### config.mk
export PLATFORM = asap7
export DESIGN_NAME = ysyx_2022040010_rw_sched
export DESIGN_NICKNAME = d
export VERILOG_FILES = /design/src/rtl/ysyx_2022040010_rw_sched.sv
export SDC_FILE = /design/constraint.sdc
export NUM_CORES = 1
export LEC_CHECK = 0
export BUFFER_PORTS_ARGS = -buffer_cell BUFx4_ASAP7_75t_R
export CAP_MARGIN = 20
export CORE_UTILIZATION = 45
export CORNER = TC
export DETAILED_ROUTE_END_ITERATION = 8
export PLACE_DENSITY_LB_ADDON = 0.2
export SYNTH_ARGS = -nofsm -noshare
export SYNTH_HDL_FRONTEND = slang
export SYNTH_SLANG_ARGS = --single-unit
### constraint.sdc
# times in ps, capacitances in fF
create_clock -name clock -period 2930 [get_ports clock]
set_clock_uncertainty 10 [all_clocks]
set_input_delay 293 -clock clock [delete_from_list [all_inputs] [get_ports clock]]
set_output_delay 293 -clock clock [all_outputs]
set_load 2 [all_outputs]
### src/rtl/ysyx_2022040010_rw_sched.sv
// Arbiter for the single AXI rw bridge port: icache, dcache, uncache.
// Fixed priority dc > uc > ic; dirty dcache miss runs writeback then refill.
// Optional icache anti-starvation guard: RW_SCHED_STARVE_GUARD_EN.
// Ports: clock/reset; ic_*, dc_*, uc_* requester ports; rw_*, w_mask_o,
//   data_write_o, data_read_i bridge port; stall_o CPU-wide cache stall.
module ysyx_2022040010_rw_sched #(
  parameter int ADDR_W   = 32,
  parameter int DATA_W   = 64,
  parameter int MAX_WAIT = 8
) (
  input  logic              clock,
  input  logic              reset,
  input  logic              ic_req_i,
  input  logic [ADDR_W-1:0] ic_addr_i,
  output logic [DATA_W-1:0] ic_rdata_o,
  output logic              ic_done_o,
  input  logic              dc_req_i,
  input  logic              dc_dirty_i,
  input  logic [ADDR_W-1:0] dc_addr_i,
  input  logic [ADDR_W-1:0] dc_vaddr_i,
  input  logic [DATA_W-1:0] dc_wbdata_i,
  output logic [DATA_W-1:0] dc_rdata_o,
  output logic              dc_done_o,
  input  logic              uc_req_i,
  input  logic              uc_we_i,
  input  logic [ADDR_W-1:0] uc_addr_i,
  input  logic [1:0]        uc_size_i,
  input  logic [7:0]        uc_mask_i,
  input  logic [DATA_W-1:0] uc_wdata_i,
  output logic [DATA_W-1:0] uc_rdata_o,
  output logic              uc_done_o,
  output logic              rw_valid_o,
  input  logic              rw_ready_i,
  output logic              rw_req_o,
  output logic [ADDR_W-1:0] rw_addr_o,
  output logic [1:0]        rw_size_o,
  output logic [3:0]        rw_id_o,
  input  logic [3:0]        rw_id_i,
  output logic [7:0]        w_mask_o,
  output logic [DATA_W-1:0] data_write_o,
  input  logic [DATA_W-1:0] data_read_i,
  output logic              stall_o
);

  typedef enum logic [1:0] {
    S_IDLE, S_WB, S_RD, S_DONE
  } state_t;

  localparam logic [3:0] ID_IC = 4'd1;
  localparam logic [3:0] ID_DC = 4'd2;
  localparam logic [3:0] ID_UC = 4'd3;
  localparam logic [ADDR_W-1:0] LINE = ~ADDR_W'(7);

  state_t state, state_nxt;

  logic [3:0]        id_q;
  logic              we_q;
  logic [ADDR_W-1:0] addr_q;
  logic [ADDR_W-1:0] refill_q;
  logic [1:0]        size_q;
  logic [7:0]        mask_q;
  logic [DATA_W-1:0] wdata_q;
  logic [DATA_W-1:0] ic_rd_q, dc_rd_q, uc_rd_q;

  logic acc;
  logic force_ic;
  logic gnt_ic, gnt_dc, gnt_uc;

  assign acc = rw_ready_i && (rw_id_i == id_q);

`ifdef RW_SCHED_STARVE_GUARD_EN
  localparam int CW = $clog2(MAX_WAIT + 1);
  logic [CW-1:0] wait_q;

  assign force_ic = ic_req_i && (wait_q == CW'(MAX_WAIT));

  always_ff @(posedge clock or posedge reset) begin
    if (reset) begin
      wait_q <= '0;
    end else if (state == S_IDLE) begin
      if (gnt_ic)
        wait_q <= '0;
      else if ((gnt_dc || gnt_uc) && ic_req_i)
        wait_q <= wait_q + CW'(1);
    end
  end
`else
  // A negative wait limit can never be reached: pure fixed priority.
  assign force_ic = (MAX_WAIT < 0);
`endif

  always_comb begin
    gnt_ic = 1'b0;
    gnt_dc = 1'b0;
    gnt_uc = 1'b0;
    if (force_ic)      gnt_ic = 1'b1;
    else if (dc_req_i) gnt_dc = 1'b1;
    else if (uc_req_i) gnt_uc = 1'b1;
    else if (ic_req_i) gnt_ic = 1'b1;
  end

  always_comb begin
    state_nxt = state;
    unique case (state)
      S_IDLE: begin
        if (gnt_dc && dc_dirty_i)
          state_nxt = S_WB;
        else if (gnt_dc || gnt_uc || gnt_ic)
          state_nxt = S_RD;
      end
      S_WB:    if (acc) state_nxt = S_RD;
      S_RD:    if (acc) state_nxt = S_DONE;
      S_DONE:  state_nxt = S_IDLE;
      default: state_nxt = S_IDLE;
    endcase
  end

  always_ff @(posedge clock or posedge reset) begin
    if (reset) state <= S_IDLE;
    else       state <= state_nxt;
  end

  always_ff @(posedge clock or posedge reset) begin
    if (reset) begin
      id_q     <= '0;
      we_q     <= 1'b0;
      addr_q   <= '0;
      refill_q <= '0;
      size_q   <= '0;
      mask_q   <= '0;
      wdata_q  <= '0;
      ic_rd_q  <= '0;
      dc_rd_q  <= '0;
      uc_rd_q  <= '0;
    end else begin
      unique case (state)
        S_IDLE: begin
          if (gnt_ic) begin
            id_q    <= ID_IC;
            we_q    <= 1'b0;
            addr_q  <= ic_addr_i & LINE;
            size_q  <= 2'd3;
            mask_q  <= 8'hFF;
            wdata_q <= '0;
          end else if (gnt_dc) begin
            id_q     <= ID_DC;
            refill_q <= dc_addr_i & LINE;
            size_q   <= 2'd3;
            mask_q   <= 8'hFF;
            we_q     <= dc_dirty_i;
            addr_q   <= dc_dirty_i ? (dc_vaddr_i & LINE)
                                   : (dc_addr_i & LINE);
            wdata_q  <= dc_dirty_i ? dc_wbdata_i : '0;
          end else if (gnt_uc) begin
            id_q    <= ID_UC;
            we_q    <= uc_we_i;
            addr_q  <= uc_addr_i;
            size_q  <= uc_size_i;
            mask_q  <= uc_mask_i;
            wdata_q <= uc_wdata_i;
          end
        end
        S_WB: begin
          // Writeback done: turn the same grant into the refill read.
          if (acc) begin
            we_q    <= 1'b0;
            addr_q  <= refill_q;
            wdata_q <= '0;
          end
        end
        S_RD: begin
          if (acc) begin
            unique case (1'b1)
              (id_q == ID_IC): ic_rd_q <= we_q ? '0 : data_read_i;
              (id_q == ID_DC): dc_rd_q <= we_q ? '0 : data_read_i;
              (id_q == ID_UC): uc_rd_q <= we_q ? '0 : data_read_i;
              default: ;
            endcase
          end
        end
        default: ;
      endcase
    end
  end

  assign rw_valid_o   = (state == S_WB) || (state == S_RD);
  assign rw_req_o     = we_q;
  assign rw_addr_o    = addr_q;
  assign rw_size_o    = size_q;
  assign rw_id_o      = id_q;
  assign w_mask_o     = mask_q;
  assign data_write_o = wdata_q;

  assign ic_done_o = (state == S_DONE) && (id_q == ID_IC);
  assign dc_done_o = (state == S_DONE) && (id_q == ID_DC);
  assign uc_done_o = (state == S_DONE) && (id_q == ID_UC);

  assign ic_rdata_o = ic_rd_q;
  assign dc_rdata_o = dc_rd_q;
  assign uc_rdata_o = uc_rd_q;

  assign stall_o = (ic_req_i && !ic_done_o)
                || (dc_req_i && !dc_done_o)
                || (uc_req_i && !uc_done_o);

endmodule

### asap7_excerpts/config.mk
# Some lines of asap7/config.mk
# A value set with ?= is a default, which the design's own settings replace.
export DONT_USE_CELLS          = *x1p*_ASAP7* *xp*_ASAP7*
export DONT_USE_CELLS          += SDF* ICG*
export IO_PLACER_H             ?= M4
export IO_PLACER_V             ?= M5
export MIN_ROUTING_LAYER       ?= M2
export MIN_CLK_ROUTING_LAYER   ?= M4
export MAX_ROUTING_LAYER       ?= M7
### asap7_excerpts/tech.lef
# Some lines of asap7/lef/asap7_tech_1x_201209.lef
LAYER M1
  TYPE ROUTING ;
  DIRECTION VERTICAL ;
  PITCH 0.036 ;
  WIDTH 0.018 ;
END M1
LAYER M2
  TYPE ROUTING ;
  DIRECTION HORIZONTAL ;
  WIDTH 0.018 ;
  PITCH 0.045 0.036 ;
END M2
LAYER M3
  TYPE ROUTING ;
  DIRECTION VERTICAL ;
  PITCH 0.036 ;
  WIDTH 0.018 ;
END M3
LAYER M4
  TYPE ROUTING ;
  DIRECTION HORIZONTAL ;
  PITCH 0.048 ;
  WIDTH 0.024 ;
END M4
LAYER M5
  TYPE ROUTING ;
  DIRECTION VERTICAL ;
  PITCH 0.048 ;
  WIDTH 0.024 ;
END M5
LAYER M6
  TYPE ROUTING ;
  DIRECTION HORIZONTAL ;
  PITCH 0.064 ;
  WIDTH 0.032 ;
END M6
LAYER M7
  TYPE ROUTING ;
  DIRECTION VERTICAL ;
  PITCH 0.064 ;
  WIDTH 0.032 ;
  TYPE ROUTING ;
  DIRECTION VERTICAL ;
END M7
# Some lines of asap7/lef/asap7sc7p5t_28_R_1x_220121a.lef
SITE asap7sc7p5t
  CLASS CORE ;
  SIZE 0.054 BY 0.270 ;
END asap7sc7p5t
### asap7_excerpts/setRC.tcl
# Some lines of asap7/setRC.tcl
# Resistance in kohm and capacitance in fF, per um of wire. Final timing uses extracted values instead.
set_layer_rc -layer M2 -resistance 4.62311E-02 -capacitance 1.84542E-01
set_layer_rc -layer M3 -resistance 3.63251E-02 -capacitance 1.53955E-01
set_layer_rc -layer M4 -resistance 2.03083E-02 -capacitance 1.89434E-01
set_layer_rc -layer M5 -resistance 1.93005E-02 -capacitance 1.71593E-01
set_layer_rc -layer M6 -resistance 1.18619E-02 -capacitance 1.76146E-01
set_layer_rc -layer M7 -resistance 1.25311E-02 -capacitance 1.47030E-01
set_wire_rc -signal -resistance 3.23151E-02 -capacitance 1.73323E-01
set_wire_rc -clock -resistance 5.13971E-02 -capacitance 1.44549E-01
### asap7_excerpts/cells.lib
/* Excerpt of the cell library that the flow read, with its values unchanged. Cells: for some kinds
   of gate, the type with the most instances after synthesis of run 1. It also covers part of the
   worst setup path after synthesis of run 1. Some of that path's arcs have their delay table, in
   full. Where several tables fit an arc's edges, the slowest sets its delay; tables that set no
   delay on this path are left out. Further tables are examples, with their first few index points
   only. Units and nominal conditions, the same in each file, are given once. Everything else is
   left out. */
/* asap7/lib/NLDM/asap7sc7p5t_AO_RVT_TT_nldm_211120.lib.gz */
library (asap7sc7p5t_AO_RVT_TT_nldm_211120) {
  delay_model : table_lookup;
  capacitive_load_unit (1,ff);
  leakage_power_unit : "1pW";
  time_unit : "1ps";
  voltage_unit : "1V";
  nom_temperature : 25;
  nom_voltage : 0.7;
  operating_conditions (PVT_0P7V_25C) {
    process : 1;
    temperature : 25;
    voltage : 0.7;
  }
  lu_table_template (delay_template_7x7_x1) {
    variable_1 : input_net_transition;
    variable_2 : total_output_net_capacitance;
  }
  cell (AO21x1_ASAP7_75t_R) {
    area : 0.08748;
    leakage_power () {
      value : 121.333;
    }
    pin (Y) {
      direction : output;
      function : "(A1 * A2) + (B)";
      timing () {
        related_pin : "A2";
        timing_sense : positive_unate;
        timing_type : combinational;
        cell_fall (delay_template_7x7_x1) {
          index_1 ("5, 10, 20, 40, 80, 160, 320");
          index_2 ("0.72, 1.44, 2.88, 5.76, 11.52, 23.04, 46.08");
          values ( \
            "18.8993, 21.9158, 27.1458, 36.7926, 55.5609, 92.9036, 167.492", \
            "20.3209, 23.341, 28.467, 38.1198, 56.8965, 94.2451, 168.837", \
            "23.3386, 26.3504, 31.5679, 41.2373, 60.0472, 97.4092, 171.982", \
            "28.2761, 31.4172, 36.8163, 46.514, 65.2414, 102.576, 177.176", \
            "35.1346, 38.3814, 43.853, 53.7463, 72.7057, 110.02, 184.604", \
            "44.605, 48.0888, 53.7249, 63.6852, 82.6602, 120.276, 195.039", \
            "57.8188, 61.7924, 67.9445, 78.1838, 97.1148, 134.594, 209.28" \
          );
        }
      }
    }
    pin (A1) {
      direction : input;
      capacitance : 0.556025;
      rise_capacitance : 0.556025;
      fall_capacitance : 0.547479;
    }
    pin (A2) {
      direction : input;
      capacitance : 0.57002;
      rise_capacitance : 0.57002;
      fall_capacitance : 0.56961;
    }
    pin (B) {
      direction : input;
      capacitance : 0.570737;
      rise_capacitance : 0.56451;
      fall_capacitance : 0.570737;
    }
  }
}
/* asap7/lib/NLDM/asap7sc7p5t_INVBUF_RVT_TT_nldm_220122.lib.gz */
library (asap7sc7p5t_INVBUF_RVT_TT_nldm_211120) {
  lu_table_template (delay_template_7x7_x1) {
    variable_1 : input_net_transition;
    variable_2 : total_output_net_capacitance;
  }
  cell (BUFx2_ASAP7_75t_R) {
    area : 0.0729;
    leakage_power () {
      value : 136.426;
    }
    pin (Y) {
      direction : output;
      function : "A";
      timing () {
        related_pin : "A";
        timing_sense : positive_unate;
        timing_type : combinational;
        cell_fall (delay_template_7x7_x1) {
          index_1 ("5, 10, 20, 40, 80, 160, 320");
          index_2 ("1.44, 2.88, 5.76, 11.52, 23.04, 46.08, 92.16");
          values ( \
            "18.469, 21.5177, 26.7805, 36.4587, 55.2937, 92.8053, 167.651", \
            "20.1543, 23.2247, 28.4881, 38.1668, 57.0363, 94.5265, 169.396", \
            "23.8343, 26.8191, 32.0155, 41.7962, 60.6564, 98.2173, 173.081", \
            "30.2713, 33.4216, 38.7057, 48.4234, 67.1997, 104.667, 179.54", \
            "39.1506, 42.5447, 48.1008, 57.9234, 76.8625, 114.324, 189.127", \
            "51.4428, 55.2048, 61.1634, 71.2342, 90.1515, 127.804, 202.553", \
            "67.8243, 72.1925, 78.8022, 89.4095, 108.375, 145.638, 220.33" \
          );
        }
      }
    }
    pin (A) {
      direction : input;
      capacitance : 0.534279;
      rise_capacitance : 0.534279;
      fall_capacitance : 0.53423;
    }
  }
  cell (INVx1_ASAP7_75t_R) {
    area : 0.04374;
    leakage_power () {
      value : 51.1588;
    }
    pin (Y) {
      direction : output;
      function : "!A";
    }
    pin (A) {
      direction : input;
      capacitance : 0.619928;
      rise_capacitance : 0.619928;
      fall_capacitance : 0.619647;
    }
  }
}
/* asap7/lib/NLDM/asap7sc7p5t_OA_RVT_TT_nldm_211120.lib.gz */
library (asap7sc7p5t_OA_RVT_TT_nldm_211120) {
  lu_table_template (delay_template_7x7_x1) {
    variable_1 : input_net_transition;
    variable_2 : total_output_net_capacitance;
  }
  cell (OA22x2_ASAP7_75t_R) {
    area : 0.1458;
    pin (Y) {
      direction : output;
      function : "(A1 * B1) + (A1 * B2) + (A2 * B1) + (A2 * B2)";
      timing () {
        related_pin : "B1";
        timing_sense : positive_unate;
        timing_type : combinational;
        when : "(A1 * !A2 * !B2)";
        cell_fall (delay_template_7x7_x1) {
          index_1 ("5, 10, 20, 40, 80, 160, 320");
          index_2 ("1.44, 2.88, 5.76, 11.52, 23.04, 46.08, 92.16");
          values ( \
            "26.0569, 29.742, 35.7247, 46.0356, 65.1963, 102.755, 177.573", \
            "27.3962, 31.08, 37.0628, 47.372, 66.5388, 104.095, 178.915", \
            "29.9929, 33.6711, 39.6545, 49.9753, 69.1384, 106.697, 181.52", \
            "34.9776, 38.6724, 44.6746, 55.0203, 74.1884, 111.751, 186.572", \
            "42.6745, 46.5965, 52.7876, 63.3215, 82.5531, 120.145, 194.957", \
            "53.838, 58.0013, 64.6027, 75.3848, 94.8747, 132.572, 207.353", \
            "69.9805, 74.6497, 81.7395, 93.0632, 112.789, 150.498, 225.429" \
          );
        }
      }
    }
    pin (A1) {
      direction : input;
      capacitance : 0.547235;
      rise_capacitance : 0.540577;
      fall_capacitance : 0.547235;
    }
    pin (A2) {
      direction : input;
      capacitance : 0.585863;
      rise_capacitance : 0.585863;
      fall_capacitance : 0.585277;
    }
    pin (B1) {
      direction : input;
      capacitance : 0.500152;
      rise_capacitance : 0.500072;
      fall_capacitance : 0.500152;
    }
    pin (B2) {
      direction : input;
      capacitance : 0.554659;
      rise_capacitance : 0.554659;
      fall_capacitance : 0.547861;
    }
  }
}
/* asap7/lib/NLDM/asap7sc7p5t_SEQ_RVT_TT_nldm_220123.lib */
library (asap7sc7p5t_SEQ_RVT_TT_nldm_220123) {
  power_lut_template (passive_power_template_7x1) {
    variable_1 : input_transition_time;
  }
  cell (DFFASRHQNx1_ASAP7_75t_R) {
    area : 0.37908;
    leakage_power () {
      value : 288.555;
    }
    pin (QN) {
      direction : output;
      function : "IQN";
    }
    pin (CLK) {
      direction : input;
      capacitance : 0.462899;
      rise_capacitance : 0.462899;
      fall_capacitance : 0.461096;
      internal_power () {
        when : "(!D * !RESETN * !SETN * !QN)";
        rise_power (passive_power_template_7x1) {
          index_1 ("5, 10");
          values ( \
            "0.267014, 0.264108" \
          );
        }
      }
    }
    pin (D) {
      direction : input;
      capacitance : 0.561679;
      rise_capacitance : 0.561679;
      fall_capacitance : 0.558755;
    }
    pin (RESETN) {
      direction : input;
      capacitance : 0.73979;
      rise_capacitance : 0.73979;
      fall_capacitance : 0.737324;
    }
    pin (SETN) {
      direction : input;
      capacitance : 1.07945;
      rise_capacitance : 1.07724;
      fall_capacitance : 1.07945;
    }
    ff (IQN,IQNN) {
      clear : "!SETN";
      clocked_on : "CLK";
      next_state : "!D";
      preset : "!RESETN";
    }
  }
}
# The excerpt's cells in the synthesized netlist of run 1
# lib_cell count total_area_um2
set synth_cell_usage {}
lappend synth_cell_usage {INVx1 408 17.846}
lappend synth_cell_usage {DFFASRHQNx1 332 125.855}
lappend synth_cell_usage {AO21x1 161 14.084}
lappend synth_cell_usage {BUFx2 154 11.227}
lappend synth_cell_usage {OA22x2 1 0.146}
lappend synth_cell_usage {{other types (30)} 792 92.131}
lappend synth_cell_usage {{all cells} 1848 261.288}

# Cell delays on the worst setup path before layout of run 1
# Ideal clock, no wire load.
dict set report synth_path_start {
  kind {input-to-output}
  input_arrival_ps 293.0
}
# lib_cell pins edge_in_out input_transition_ps fanout load_cap_fF cell_delay_ps
set synth_arcs {}
lappend synth_arcs {BUFx3 {A to Y} {fall to fall} 0.0 10 6.08 21.3}
lappend synth_arcs {BUFx2 {A to Y} {fall to fall} 18.2 10 4.27 28.7}
lappend synth_arcs {AO21x1 {A2 to Y} {fall to fall} 18.9 1 0.58 22.4}
lappend synth_arcs {OA21x2 {A2 to Y} {fall to fall} 9.6 1 0.50 22.8}
lappend synth_arcs {OA22x2 {B1 to Y} {fall to fall} 8.4 1 2.00 28.4}
dict set report synth_path_end {
  t_arrival_ps 416.6
  required_time_ps 2627.0
  setup_slack_ps 2210.4
}

==> results of run 1 <==
metrics by stage:
stage | worst slack, ps | hold WS [ps] | util [%] | total power [W]
6_report | 2128 | 45.6 | 60.0 | 0.000610
5_1_grt | 2133 | 46.9 | 60.0 | 0.000628
4_1_cts | 2145 | 46.0 | 60.0 | 0.000610
3_5_place_dp | 2146 | 46.5 | 58.7 | 0.000516
3_3_place_gp | 2091 | 46.2 | 58.7 | 0.000513
2_1_floorplan | 1706 | 44.8 | - | 0.000414
sequential cells by signal, indices dropped and copies added (netlist names):
name	flops
rw_req_o	1
rw_size_o	2
uc_rdata_o	64
data_write_o	64
refill_q	29
w_mask_o	8
ic_rdata_o	64
dc_rdata_o	64
state	2
rw_id_o	2
rw_addr_o	32
metal layers:
layer | part of all wire (%) | wire [microns]
M5 | 5.2 | 402
M6 | 0 | 0
M2 | 33 | 2520
M4 | 18 | 1360
M3 | 44 | 3390
M7 | 0.039 | 3
cells by family after synthesis:
logic type | after synthesis | share of synthesized area (%)
buffers and inverters | 581 | 11.9
and+or+nand+nor | 379 | 13.5
AOI/OAI and AO/OA | 551 | 26.2
xor gates and xnor gates | 3 | 0.195
other | 2 | 0.0335
DFF | 332 | 48.2
report_power, final:
group,leakage [nW],switching [W],internal [W]
clock network,10.7,0.0000473,0.0000479
registers,59.5,0.0000249,0.000191
logic,202,0.000154,0.000145
total,272,0.000226,0.000383
placed cells by master, fill, tap and decap left out, types with 66 or more instances in the layout:
master and count:
AO21x1_ASAP7_75t_R 161, OR3x1_ASAP7_75t_R 66, AND4x1_ASAP7_75t_R 131, TIEHIx1_ASAP7_75t_R 332, NAND2x1_ASAP7_75t_R 97, INVx1_ASAP7_75t_R 406
AND3x1_ASAP7_75t_R 67, BUFx4_ASAP7_75t_R 638, DFFASRHQNx1_ASAP7_75t_R 332
critical path: cells and delay by family:
kind            cells  cell delay [ps]
buf+inv             2               82
simple gates        1               51
compound gates      2               45
final timing paths:
check	to	slack [ps]	depth (start not counted)
min reg2reg	uc_rdata_o[31]$_DFFE_PP0P_	46	1
min in group asynchronous	data_write_o[0]$_DFFE_PP0P_	213	2
min	uc_rdata_o[31]$_DFFE_PP0P_	46	1
max in group asynchronous	dc_rdata_o[47]$_DFFE_PP0P_	2322	5
max	stall_o	2128	5
max reg2reg	dc_rdata_o[55]$_DFFE_PP0P_	2325	7
final cells by class:
class                   instances  area [sq um]
multi-input cells             933           104
fillers                      2970           228
well taps                     176          5.13
repair buffers                662          67.8
flip-flops and latches        332           126
tie cells                     334          14.6
inverters                     408          17.9
clock buffers                  27          6.68
clock inverters                 5         0.408
cells in the mapped netlist, drive strengths merged:
| cell type | count | area share [%] |
|---|---|---|
| AND2 | 5 | 0.19 |
| AND3 | 67 | 2.2 |
| AND4 | 131 | 5.1 |
| AND5 | 1 | 0.045 |
| AO21 | 161 | 5.4 |
| AO211 | 29 | 2.6 |
| AO22 | 68 | 3.4 |
| AO221 | 1 | 0.056 |
| AO32 | 29 | 1.3 |
| AOI21 | 65 | 2.9 |
| AOI211 | 29 | 1.9 |
| AOI22 | 11 | 0.61 |
| BUF | 173 | 5.1 |
| DFFASRHQN | 332 | 48 |
| INV | 408 | 6.8 |
| NAND2 | 97 | 3.2 |
| NOR2 | 5 | 0.17 |
| OA21 | 33 | 1.3 |
| OA211 | 30 | 1.3 |
| OA22 | 1 | 0.056 |
| OA31 | 29 | 2.4 |
| OAI21 | 65 | 2.9 |
| OR2 | 4 | 0.13 |
| OR3 | 66 | 2.2 |
| OR4 | 2 | 0.078 |
| OR5 | 1 | 0.045 |
| TIEHI | 1 | 0.017 |
| TIELO | 1 | 0.017 |
| XNOR2 | 1 | 0.067 |
| XOR2 | 2 | 0.13 |
==> results.ini, run 1 <==
[power_and_ir_drop]
vdd_drop_max_mv = 0.807
power.leakage_nw = 272
power-per-cell-area_mw_per_mm2 = 1780

[worst_setup_path]
required_ps = 2627
worst_r2r_startpoint = state[1]$_DFFE_PP0P_
worstSetupStartpointType = input port
worst-path-max-fanout = 64
critPathMaxStageDelay_ps = 57
path_cells = BUFx4 -> OR2x2 -> OA21x2 -> OA22x2 -> BUFx4
launch_point_of_the_critical_path = dc_req_i
cp.arrival_ps = 499
critPathKind = input port to output pin
path_common_cell = BUFx4_ASAP7_75t_R
crit_slowest_cell = BUFx4_ASAP7_75t_R
worst_setup_path_end_kind = output pin

[hold_path]
timing.hold.worst.class = flip-flop to flip-flop
worst_hold_startpoint = uc_rdata_o[31]$_DFFE_PP0P_

[final_layout]
final_layout_size_suffix_gt1_share_pct = 30.8
syn_to_final_growth_pct = 31.1
antenna_cells_inserted = 0
post_layout_nonfiller_instances = 2877
final_cell_area_sq_um = 343
num-nets-final = 3032

[floorplan]
floorplan.initialDensity_pct = 45.8
die_width_microns = 26.1
core_area_sq_um = 571
pin_count = 650
vertical_extent_of_the_die_microns = 26.1
die_area_sq_um = 681
rows = 88

[global_routing]
globalRoutem2Util_pct = 30.1
busiest_layer = M2
first_pass_grt_wire_length_microns = 11400
grt_max_degree = 121
use_m4_pct = 7.07
grt.overflow.total = 0
global_route.usage.total_pct = 13.1
first_global_vias = 19455
globalRoutem3Util_pct = 24.3

[routing]
count_of_tritonroute_iterations_in_the_first_routing_pass = 4
wl_per_cell_microns = 2.67
via_count = 21204
ant_nets = 0
drt-total-wl_microns = 7680
drc = 0
drt_first_iter_violations = 438
routed_via_density = 7.37

[clock_tree]
postCtsSetupBuffers = 0
number_of_buffers_inserted_for_hold_repair_after_clock_tree_synthesis = 0
clock_tree_from_tritoncts = done
cts_resized = 0
max-clock-path-buffers = 3
ctsRootBufferMaster = BUFx8_ASAP7_75t_R
cts_num_sinks = 332
worst_setup_hold_path_clk_slew_ps = 17
cts_made_buffers = 19
cts-htree-levels = 1
clkLatencyLatePin_ps = 89

[sta]
post-route-min-period_ps = 802
rsz0062_at_grt = false
fin_setup_tns_ps = 0
timing.final.max_slew_violations = 82
report.final.setup_viol = 0
report.final.hold_viol_count = 0
timing.slew.headroom_pct = -48.0
maxClockFrequency_mhz = 1250
max_slew.worst_pin.slew_ps = 474
finalCritPeriodShare_pct = 27.4

[status]
status = finished, violations left
violations = max-slew violations

[synth]
yosysSeqAreaShare_pct = 48.2
synthesis.yosys.warnings = 1
syn-cell-area_sq_um = 261
post_synth.cell_area_avg_sq_um = 0.141
postSynthCellCount = 1848
synth.lib_cells_used.distinct = 35
count_of_state_elements_after_synthesis = 332

[job]
maxCapViolCount = 0

[placed_design]
gpl.final_weighted_congestion = 0.594
postPlaceCellArea_sq_um = 335
dpl.hpwl_microns = 5610
place.detailed.instances = 2844
place.port_buffers = 638

Note: power is estimated with default switching activity, not from simulation.
==> inputs of run 2 (changes only) <==
==> constraint.sdc (replaced) <==
# times in ps, capacitances in fF
create_clock -name clock -period 700 [get_ports clock]
set_clock_uncertainty 10 [all_clocks]
set_input_delay 70 -clock clock [delete_from_list [all_inputs] [get_ports clock]]
set_output_delay 70 -clock clock [all_outputs]
set_load 2 [all_outputs]
==> run 2 against run 1 <==
Effect of this change: the flow still finishes with violations (max-slew violations); wire length increased by 1.1%; count of clock-buffer cells in the layout decreased by 3; first-iteration DRC count increased by 6.6%; sequential share of layout area decreased by 0.47 points; hold slack got worse by 45 ps; clock power increased to 4.1 times the previous value; via count increased by 1.0%; non-clock buffer count increased by 49.
==> results.ini, run 2 (same netlist as run 1, synthesis figures left out) <==
[clock_tree]
clock_tree_from_tritoncts = done  ; unchanged
cts_resized = 0  ; unchanged
cts-htree-levels = 1  ; unchanged
clkLatencyLatePin_ps = 87  ; was 89 ps
cts_num_sinks = 332  ; unchanged
worst_setup_hold_path_clk_slew_ps = 17  ; about the same
max-clock-path-buffers = 3  ; unchanged
cts_made_buffers = 19  ; unchanged
ctsRootBufferMaster = BUFx8_ASAP7_75t_R  ; unchanged

[sta]
report.final.setup_viol = 0  ; unchanged
maxClockFrequency_mhz = 2010
finalCritPeriodShare_pct = 70.9
timing.slew.headroom_pct = -4.84  ; was -48.0%
finalHoldWorstSlack_ps = 0.476  ; was 45.6 ps
max_slew.worst_pin.slew_ps = 335  ; was 474 ps
fin_setup_tns_ps = 0  ; unchanged
timing.final.max_slew_violations = 41  ; was 82
post-route-min-period_ps = 496
rsz0062_at_grt = false  ; unchanged
report.final.hold_viol_count = 0  ; unchanged

[global_routing]
globalRoutem3Util_pct = 24.9  ; was 24.3%
global_route.usage.total_pct = 13.3  ; was 13.1%
grt.overflow.total = 0  ; unchanged
use_m4_pct = 7.31  ; was 7.07%
first_pass_grt_wire_length_microns = 11500  ; was 11,400 microns
grt_max_degree = 137  ; was 121
busiest_layer = M2  ; unchanged
first_global_vias = 19923  ; was 19,455
globalRoutem2Util_pct = 29.5  ; was 30.1%

[routing]
route.m3.wl_microns = 3480  ; was 3390 microns
drt-m2-wl_microns = 2530  ; was 2520 microns
drt_first_iter_violations = 467  ; was 438
wl_per_cell_microns = 2.66  ; was 2.67 microns
m4_wirelength_microns = 1300  ; was 1360 microns
drt-total-wl_microns = 7770  ; was 7680 microns
drc = 0  ; unchanged
ant_nets = 0  ; unchanged
via_count = 21416  ; was 21,204
count_of_tritonroute_iterations_in_the_first_routing_pass = 4  ; unchanged
routed_via_density = 7.32  ; was 7.37

[power_and_ir_drop]
power_frac_seq_pct = 35.0  ; was 35.3%
power.leakage_nw = 278  ; was 272 nW
power-per-cell-area_mw_per_mm2 = 7380  ; was 1780 mW/mm^2
sw_frac_of_total_pct = 37.1  ; about the same
power.total_w = 0.00256  ; was 0.000610 W
proportion_of_power_drawn_by_combinational_gates_pct = 49.6  ; was 49.1%
power.clock.fraction_pct = 15.4  ; was 15.6%
intPower_w = 0.00161  ; was 0.000383 W
vdd_drop_max_mv = 3.88  ; was 0.807 mV
p_sw_w = 0.000950  ; was 0.000226 W

[final_layout]
num-nets-final = 3081  ; was 3,032
antenna_cells_inserted = 0  ; unchanged
sequential_cell_area_sq_um = 126  ; unchanged
syn_to_final_growth_pct = 32.8  ; was 31.1%
multi_input_area_sq_um = 104  ; unchanged
layout_commonest_cell = BUFx4_ASAP7_75t_R  ; unchanged
final_cell_area_sq_um = 347  ; was 343 sq um
final_cell_mix = 638 x BUFx4_ASAP7_75t_R, 406 x INVx1_ASAP7_75t_R, 332 x DFFASRHQNx1_ASAP7_75t_R, 332 x TIEHIx1_ASAP7_75t_R, 161 x AO21x1_ASAP7_75t_R  ; unchanged
final_layout_size_suffix_gt1_share_pct = 32.0  ; was 30.8%
fill_cells = 2953  ; was 2,970

[placed_design]
gpl.final_weighted_congestion = 0.590  ; was 0.594
dpl.hpwl_microns = 5600  ; was 5610 microns
postPlaceCellArea_sq_um = 336  ; was 335 sq um
place.port_buffers = 638  ; unchanged

[worst_setup_path]
worst-path-max-fanout = 33  ; was 64
critPathKind = flip-flop to output pin  ; was input port to output pin
path_cells = INVx1 -> BUFx3 -> AND2x2 -> BUFx3 -> OR2x2 -> BUFx4  ; was BUFx4 -> OR2x2 -> OA21x2 -> OA22x2 -> BUFx4
worstSetupStartpointType = flip-flop  ; was input port
crit_slowest_cell = DFFASRHQNx1_ASAP7_75t_R  ; was BUFx4_ASAP7_75t_R
critPathMaxStageDelay_ps = 84  ; was 57 ps
cp.arrival_ps = 416  ; was 499 ps
path_common_cell = BUFx3_ASAP7_75t_R  ; was BUFx4_ASAP7_75t_R
required_ps = 620  ; was 2627 ps
worst_setup_path_end_kind = output pin  ; unchanged

[job]
maxCapViolCount = 0  ; unchanged

[status]
status = finished, violations left  ; unchanged
violations = max-slew violations  ; unchanged

[floorplan]
die_area_sq_um = 681  ; unchanged
pin_count = 650  ; unchanged
rows = 88  ; unchanged
die_width_microns = 26.1  ; unchanged
core_area_sq_um = 571  ; unchanged
floorplan.initialDensity_pct = 45.8  ; unchanged
vertical_extent_of_the_die_microns = 26.1  ; unchanged

[hold_path]
timing.hold.worst.class = input port to async pin  ; was flip-flop to flip-flop

## run 2: changes by cell type in the layout (fill, tap and decap cells not counted)
| cell | delta |
|---|---|
| BUFx3_ASAP7_75t_R | -1 |
| BUFx24_ASAP7_75t_R | +2 |
| BUFx2_ASAP7_75t_R | +40 |
| INVx4_ASAP7_75t_R | -2 |
| BUFx16f_ASAP7_75t_R | -1 |
| INVx3_ASAP7_75t_R | +2 |
| INVx8_ASAP7_75t_R | +1 |
| BUFx6f_ASAP7_75t_R | +5 |
| BUFx10_ASAP7_75t_R | +1 |
## run 2: power groups by stage
stage | Clock [W] | Combinational [W] | Sequential (W)
floorplan | 0 | 0.000833 | 0.000894
global placement | 0 | 0.00125 | 0.000907
detailed placement | 0 | 0.00126 | 0.000911
CTS | 0.000395 | 0.00126 | 0.000898
global route | 0.000412 | 0.00132 | 0.000907
finish | 0.000394 | 0.00127 | 0.000897
## run 2: worst max-delay path, delay by kind of cell, from the launching register on
kind          cells  cell delay, ps
flops             1              84
buf+inv           4             153
simple gates      2              77
## run 2: path summary, 6_finish.rpt
kind / from / endpoint / slack, ps / cells past startpoint
max: state[0]$_DFFE_PP0P_ / rw_valid_o / 204 / 6
max reg2reg: state[1]$_DFFE_PP0P_ / ic_rdata_o[63]$_DFFE_PP0P_ / 214 / 5
max in group asynchronous: reset / w_mask_o[1]$_DFFE_PP0P_ / 371 / 5
min: reset / ic_rdata_o[50]$_DFFE_PP0P_ / 0.5 / 3
min reg2reg: uc_rdata_o[5]$_DFFE_PP0P_ / uc_rdata_o[5]$_DFFE_PP0P_ / 46 / 1
min in group clock: data_read_i[3] / dc_rdata_o[3]$_DFFE_PP0P_ / 11 / 3
## run 2: repair_timing
action                                 4_1_cts  5_1_grt
endpoints found under the hold margin       49        6
hold buffers                                37        6
setup buffers                                0        0
## run 2: cell type report
| class | instances | share of cell area (%) |
|---|---|---|
| clock buffers | 24 | 1.86 |
| clock inverters | 6 | 0.134 |
| inverters | 408 | 5.18 |
| multi-input cells | 933 | 30.0 |
| flip-flops and latches | 332 | 36.3 |
| well taps | 176 | 1.48 |
| tie cells | 334 | 4.21 |
| repair buffers | 711 | 20.8 |
## run 2: per-stage QoR
stage	setup slack, ps	instances	util, %
floorplan	167	2180	-
global placement	252	2849	58.9
detailed placement	251	2849	58.9
CTS	202	2916	60.6
global route	188	2924	60.8
finish	204	2924	60.8
## run 2: per-layer routing
| layer | share of wire, % | vias to the layer above |
|---|---|---|
| M2 | 33 | 11627 |
| M4 | 17 | 370 |
| M5 | 5.9 | 6 |
| M7 | 0 | - |
| M1 | - | 7626 |
| M3 | 45 | 1787 |
| M6 | 0 | 0 |
==> inputs of run 3 (changes only) <==
--- a/config.mk
+++ b/config.mk
@@ -5,6 +5,7 @@
 export SDC_FILE = /design/constraint.sdc
 export NUM_CORES = 1
 export LEC_CHECK = 0
+export ABC_AREA = 1
 export BUFFER_PORTS_ARGS = -buffer_cell BUFx4_ASAP7_75t_R
 export CAP_MARGIN = 20
 export CORE_UTILIZATION = 45
==> constraint.sdc (replaced) <==
# times in ps, capacitances in fF
create_clock -name clock -period 410 [get_ports clock]
set_clock_uncertainty 10 [all_clocks]
set_input_delay 41 -clock clock [delete_from_list [all_inputs] [get_ports clock]]
set_output_delay 41 -clock clock [all_outputs]
set_load 2 [all_outputs]
==> run 3 against run 2 <==
Effect of this change: the run now ends clean; final cell count is 31% higher; clock power up 84%; register-to-register slack lost 170 ps; first-iteration DRC count grew 0.64%; synthesized area increased by 17%; wire length is 11% higher; via count rose by 17%; cell area grew 23%; combinational power increased by 130%; sequential power increased by 56%; hold slack gained 4.0 ps.
==> results.ini, run 3 <==
[clock_tree]
cts_num_sinks = 332  ; unchanged
cts_made_buffers = 20  ; was 19
cts-htree-levels = 1  ; unchanged
ctsRootBufferMaster = BUFx8_ASAP7_75t_R  ; unchanged
worst_setup_hold_path_clk_slew_ps = 17  ; about the same
postCtsSetupBuffers = 0  ; unchanged
clock_tree_from_tritoncts = done  ; unchanged
max-clock-path-buffers = 3  ; unchanged
clkLatencyLatePin_ps = 92  ; was 87 ps

[routing]
via_count = 25020  ; was 21,416
count_of_tritonroute_iterations_in_the_first_routing_pass = 4  ; unchanged
routed_via_density = 6.53  ; was 7.32
ant_nets = 0  ; unchanged
wl_per_cell_microns = 2.25  ; was 2.66 microns
drt_first_iter_violations = 470  ; was 467
drt-total-wl_microns = 8600  ; was 7770 microns
drc = 0  ; unchanged

[placed_design]
gpl.final_weighted_congestion = 0.576  ; was 0.590
place.port_buffers = 638  ; unchanged
dpl.hpwl_microns = 6200  ; was 5600 microns

[synth]
postSynthCellCount = 2256  ; was 1,848
ys.flop_type = DFFASRHQNx1_ASAP7_75t_R  ; unchanged
synth.lib_cells_used.distinct = 28  ; was 35
most_common_cell_in_the_netlist = NAND2x1_ASAP7_75t_R  ; was INVx1_ASAP7_75t_R
synth_top_cell_by_area = DFFASRHQNx1_ASAP7_75t_R  ; unchanged
synth_top_area_share_pct = 41.1  ; was 48.2%
syn-cell-area_sq_um = 307  ; was 261 sq um
yosysSeqAreaShare_pct = 41.1  ; was 48.2%
count_of_state_elements_after_synthesis = 332  ; unchanged
yosys-top-cells-area = DFFASRHQNx1_ASAP7_75t_R 41%, NAND2x1_ASAP7_75t_R 16%, NAND3x1_ASAP7_75t_R 10%  ; was DFFASRHQNx1_ASAP7_75t_R 48%, INVx1_ASAP7_75t_R 6.8%, AO21x1_ASAP7_75t_R 5.4%
asyncSetResetFlopFracSynth_pct = 100  ; unchanged
ys_top_cells_by_count = 573 x NAND2x1_ASAP7_75t_R, 345 x INVx1_ASAP7_75t_R, 332 x DFFASRHQNx1_ASAP7_75t_R  ; was 408 x INVx1_ASAP7_75t_R, 332 x DFFASRHQNx1_ASAP7_75t_R, 161 x AO21x1_ASAP7_75t_R
synthesis.yosys.warnings = 1  ; unchanged
post_synth.cell_area_avg_sq_um = 0.136  ; was 0.141 sq um

[sta]
maxClockFrequency_mhz = 2560
post-route-min-period_ps = 391
report.final.hold_viol_count = 0  ; unchanged
report.final.setup_viol = 0  ; unchanged
timing.slew.headroom_pct = 0.768  ; was -4.84%
finalCritPeriodShare_pct = 95.4
rsz0062_at_grt = false  ; unchanged
fin_setup_tns_ps = 0  ; unchanged
max_slew.worst_pin.slew_ps = 318  ; was 335 ps
timing.final.max_slew_violations = 0  ; was 41

[global_routing]
global_route.usage.total_pct = 12.9  ; was 13.3%
first_pass_grt_wire_length_microns = 13100  ; was 11,500 microns
first_global_vias = 23969  ; was 19,923
grt.overflow.total = 0  ; unchanged
grt_max_degree = 103  ; was 137

[final_layout]
fill_cells = 3423  ; was 2,953
layout_commonest_cell = BUFx4_ASAP7_75t_R  ; unchanged
antenna_cells_inserted = 0  ; unchanged
final_cell_mix = 638 x BUFx4_ASAP7_75t_R, 573 x NAND2x1_ASAP7_75t_R, 427 x BUFx2_ASAP7_75t_R  ; was 638 x BUFx4_ASAP7_75t_R, 406 x INVx1_ASAP7_75t_R, 332 x DFFASRHQNx1_ASAP7_75t_R, 332 x TIEHIx1_ASAP7_75t_R, 161 x AO21x1_ASAP7_75t_R
num-nets-final = 3919  ; was 3,081
final_layout_size_suffix_gt1_share_pct = 35.1  ; was 32.0%
syn_to_final_growth_pct = 39.1  ; was 32.8%

[floorplan]
core_area_sq_um = 675  ; was 571 sq um
vertical_extent_of_the_die_microns = 28.1  ; was 26.1 microns
rows = 96  ; was 88
die_area_sq_um = 790  ; was 681 sq um
pin_count = 650  ; unchanged
die_width_microns = 28.1  ; was 26.1 microns
floorplan.initialDensity_pct = 45.4  ; was 45.8%

[status]
status = complete, no violations  ; was finished, violations left

[worst_setup_path]
worst_setup_path_end_kind = output pin  ; unchanged
worst-path-max-fanout = 31  ; was 33
cp.arrival_ps = 340  ; was 416 ps
worst_r2r_path_depth = 7  ; was 5
required_ps = 359  ; was 620 ps
worstSetupStartpointType = flip-flop  ; unchanged
critPathKind = flip-flop to output pin  ; unchanged

[power_and_ir_drop]
proportion_of_power_drawn_by_combinational_gates_pct = 58.3  ; was 49.6%
vdd_drop_max_mv = 11.2  ; was 3.88 mV
power.clock.fraction_pct = 14.3  ; was 15.4%
intPower_w = 0.00283  ; was 0.00161 W
power_frac_seq_pct = 27.5  ; was 35.0%
power.total_w = 0.00508  ; was 0.00256 W
sw_frac_of_total_pct = 44.3  ; was 37.1%
p_sw_w = 0.00225  ; was 0.000950 W
power-per-cell-area_mw_per_mm2 = 11900  ; was 7380 mW/mm^2
power.leakage_nw = 329  ; was 278 nW

[job]
maxCapViolCount = 0  ; unchanged

[hold_path]
worst_hold_path.num_cells = 7
timing.hold.worst.class = input port to flip-flop  ; was input port to async pin

[run 3: logic make-up (layout without fill, tap and decap cells)]
family | Yosys count | count (layout) | share of synthesized area, %
other | 2 | 334 | 0.0285
AOI/OAI and AO/OA | 425 | 425 | 16.5
buffers and inverters | 515 | 1515 | 9.57
xor gates and xnor gates | 4 | 4 | 0.214
and+or+nand+nor | 978 | 978 | 32.6
DFF | 332 | 332 | 41.1
[run 3: metrics by stage]
step / cells / setup slack [ps] / hold WS [ps] / instance area, sq um / utilization, %
5_1_grt: 3829 / 1.42 / 0.0646 / 427 / 63.2
3_3_place_gp: 3368 / 57.9 / 54.2 / 387 / 57.4
3_5_place_dp: 3368 / 52.1 / 52.3 / 387 / 57.4
6_report: 3829 / 18.8 / 4.47 / 427 / 63.2
4_1_cts: 3824 / 7.40 / 0.000416 / 426 / 63.1
2_1_floorplan: 2588 / 62.1 / 38.9 / 321 / -
[run 3: area by class of cell]
class                   instances  area, sq um  area share [%]
flip-flops and latches        332          126            29.5
multi-input cells            1407          151            35.5
repair buffers               1135          105            24.5
inverters                     347         15.4            3.62
tie cells                     334         14.6            3.43
clock inverters                 7        0.539           0.126
well taps                     241         7.03            1.65
clock buffers                  26         7.20            1.69
[run 3: power by group through the flow]
stage | Clock (W) | Sequential, W | Combinational (W)
after floorplan | 0 | 0.00140 | 0.00198
after global placement | 0 | 0.00141 | 0.00281
after detailed placement | 0 | 0.00142 | 0.00282
after CTS | 0.000730 | 0.00140 | 0.00297
after global routing | 0.000758 | 0.00141 | 0.00309
final | 0.000726 | 0.00140 | 0.00296
[run 3: critical path: stages, from the launching register on]
cell and delay [ps]:
DFFASRHQNx1_ASAP7_75t_R 75, BUFx6f_ASAP7_75t_R 38, NOR2x1_ASAP7_75t_R 23, INVx1_ASAP7_75t_R 18
NOR2x1_ASAP7_75t_R 19, NOR2x1_ASAP7_75t_R 13, OR3x1_ASAP7_75t_R 30, BUFx4_ASAP7_75t_R 30
[run 3: layer usage]
metal  routed length (microns)  part of all wire (%)  vias up  global-route usage [%]
M1                           -                     -     9294                       -
M2                        2850                    33    13510                    28.6
M3                        4090                    48     1807                    25.6
M4                        1270                    15      403                    5.99
M5                         391                   4.5        6                    3.29
M6                           0                     0        0                       0
M7                           0                     0        -                       0
[run 3: worst paths after layout]
| path | start | to | slack, ps |
|---|---|---|---|
| min | dc_vaddr_i[27] | rw_addr_o[27]$_DFFE_PP0P_ | 4 |
| min in group asynchronous | reset | refill_q[21]$_DFFE_PP0P_ | 15 |
| min reg2reg | ic_rdata_o[27]$_DFFE_PP0P_ | ic_rdata_o[27]$_DFFE_PP0P_ | 56 |
| max in group asynchronous | reset | dc_rdata_o[28]$_DFFE_PP0P_ | 187 |
| max | state[1]$_DFFE_PP0P_ | stall_o | 19 |
| max reg2reg | state[1]$_DFFE_PP0P_ | data_write_o[42]$_DFFE_PP0P_ | 41 |
[run 3: what timing repair did]
item                                    4_1_cts  5_1_grt
hold buffers                                423        4
hold endpoints to repair                    424        4
gates resized for setup                       4        0
endpoints found under the setup margin        1        0
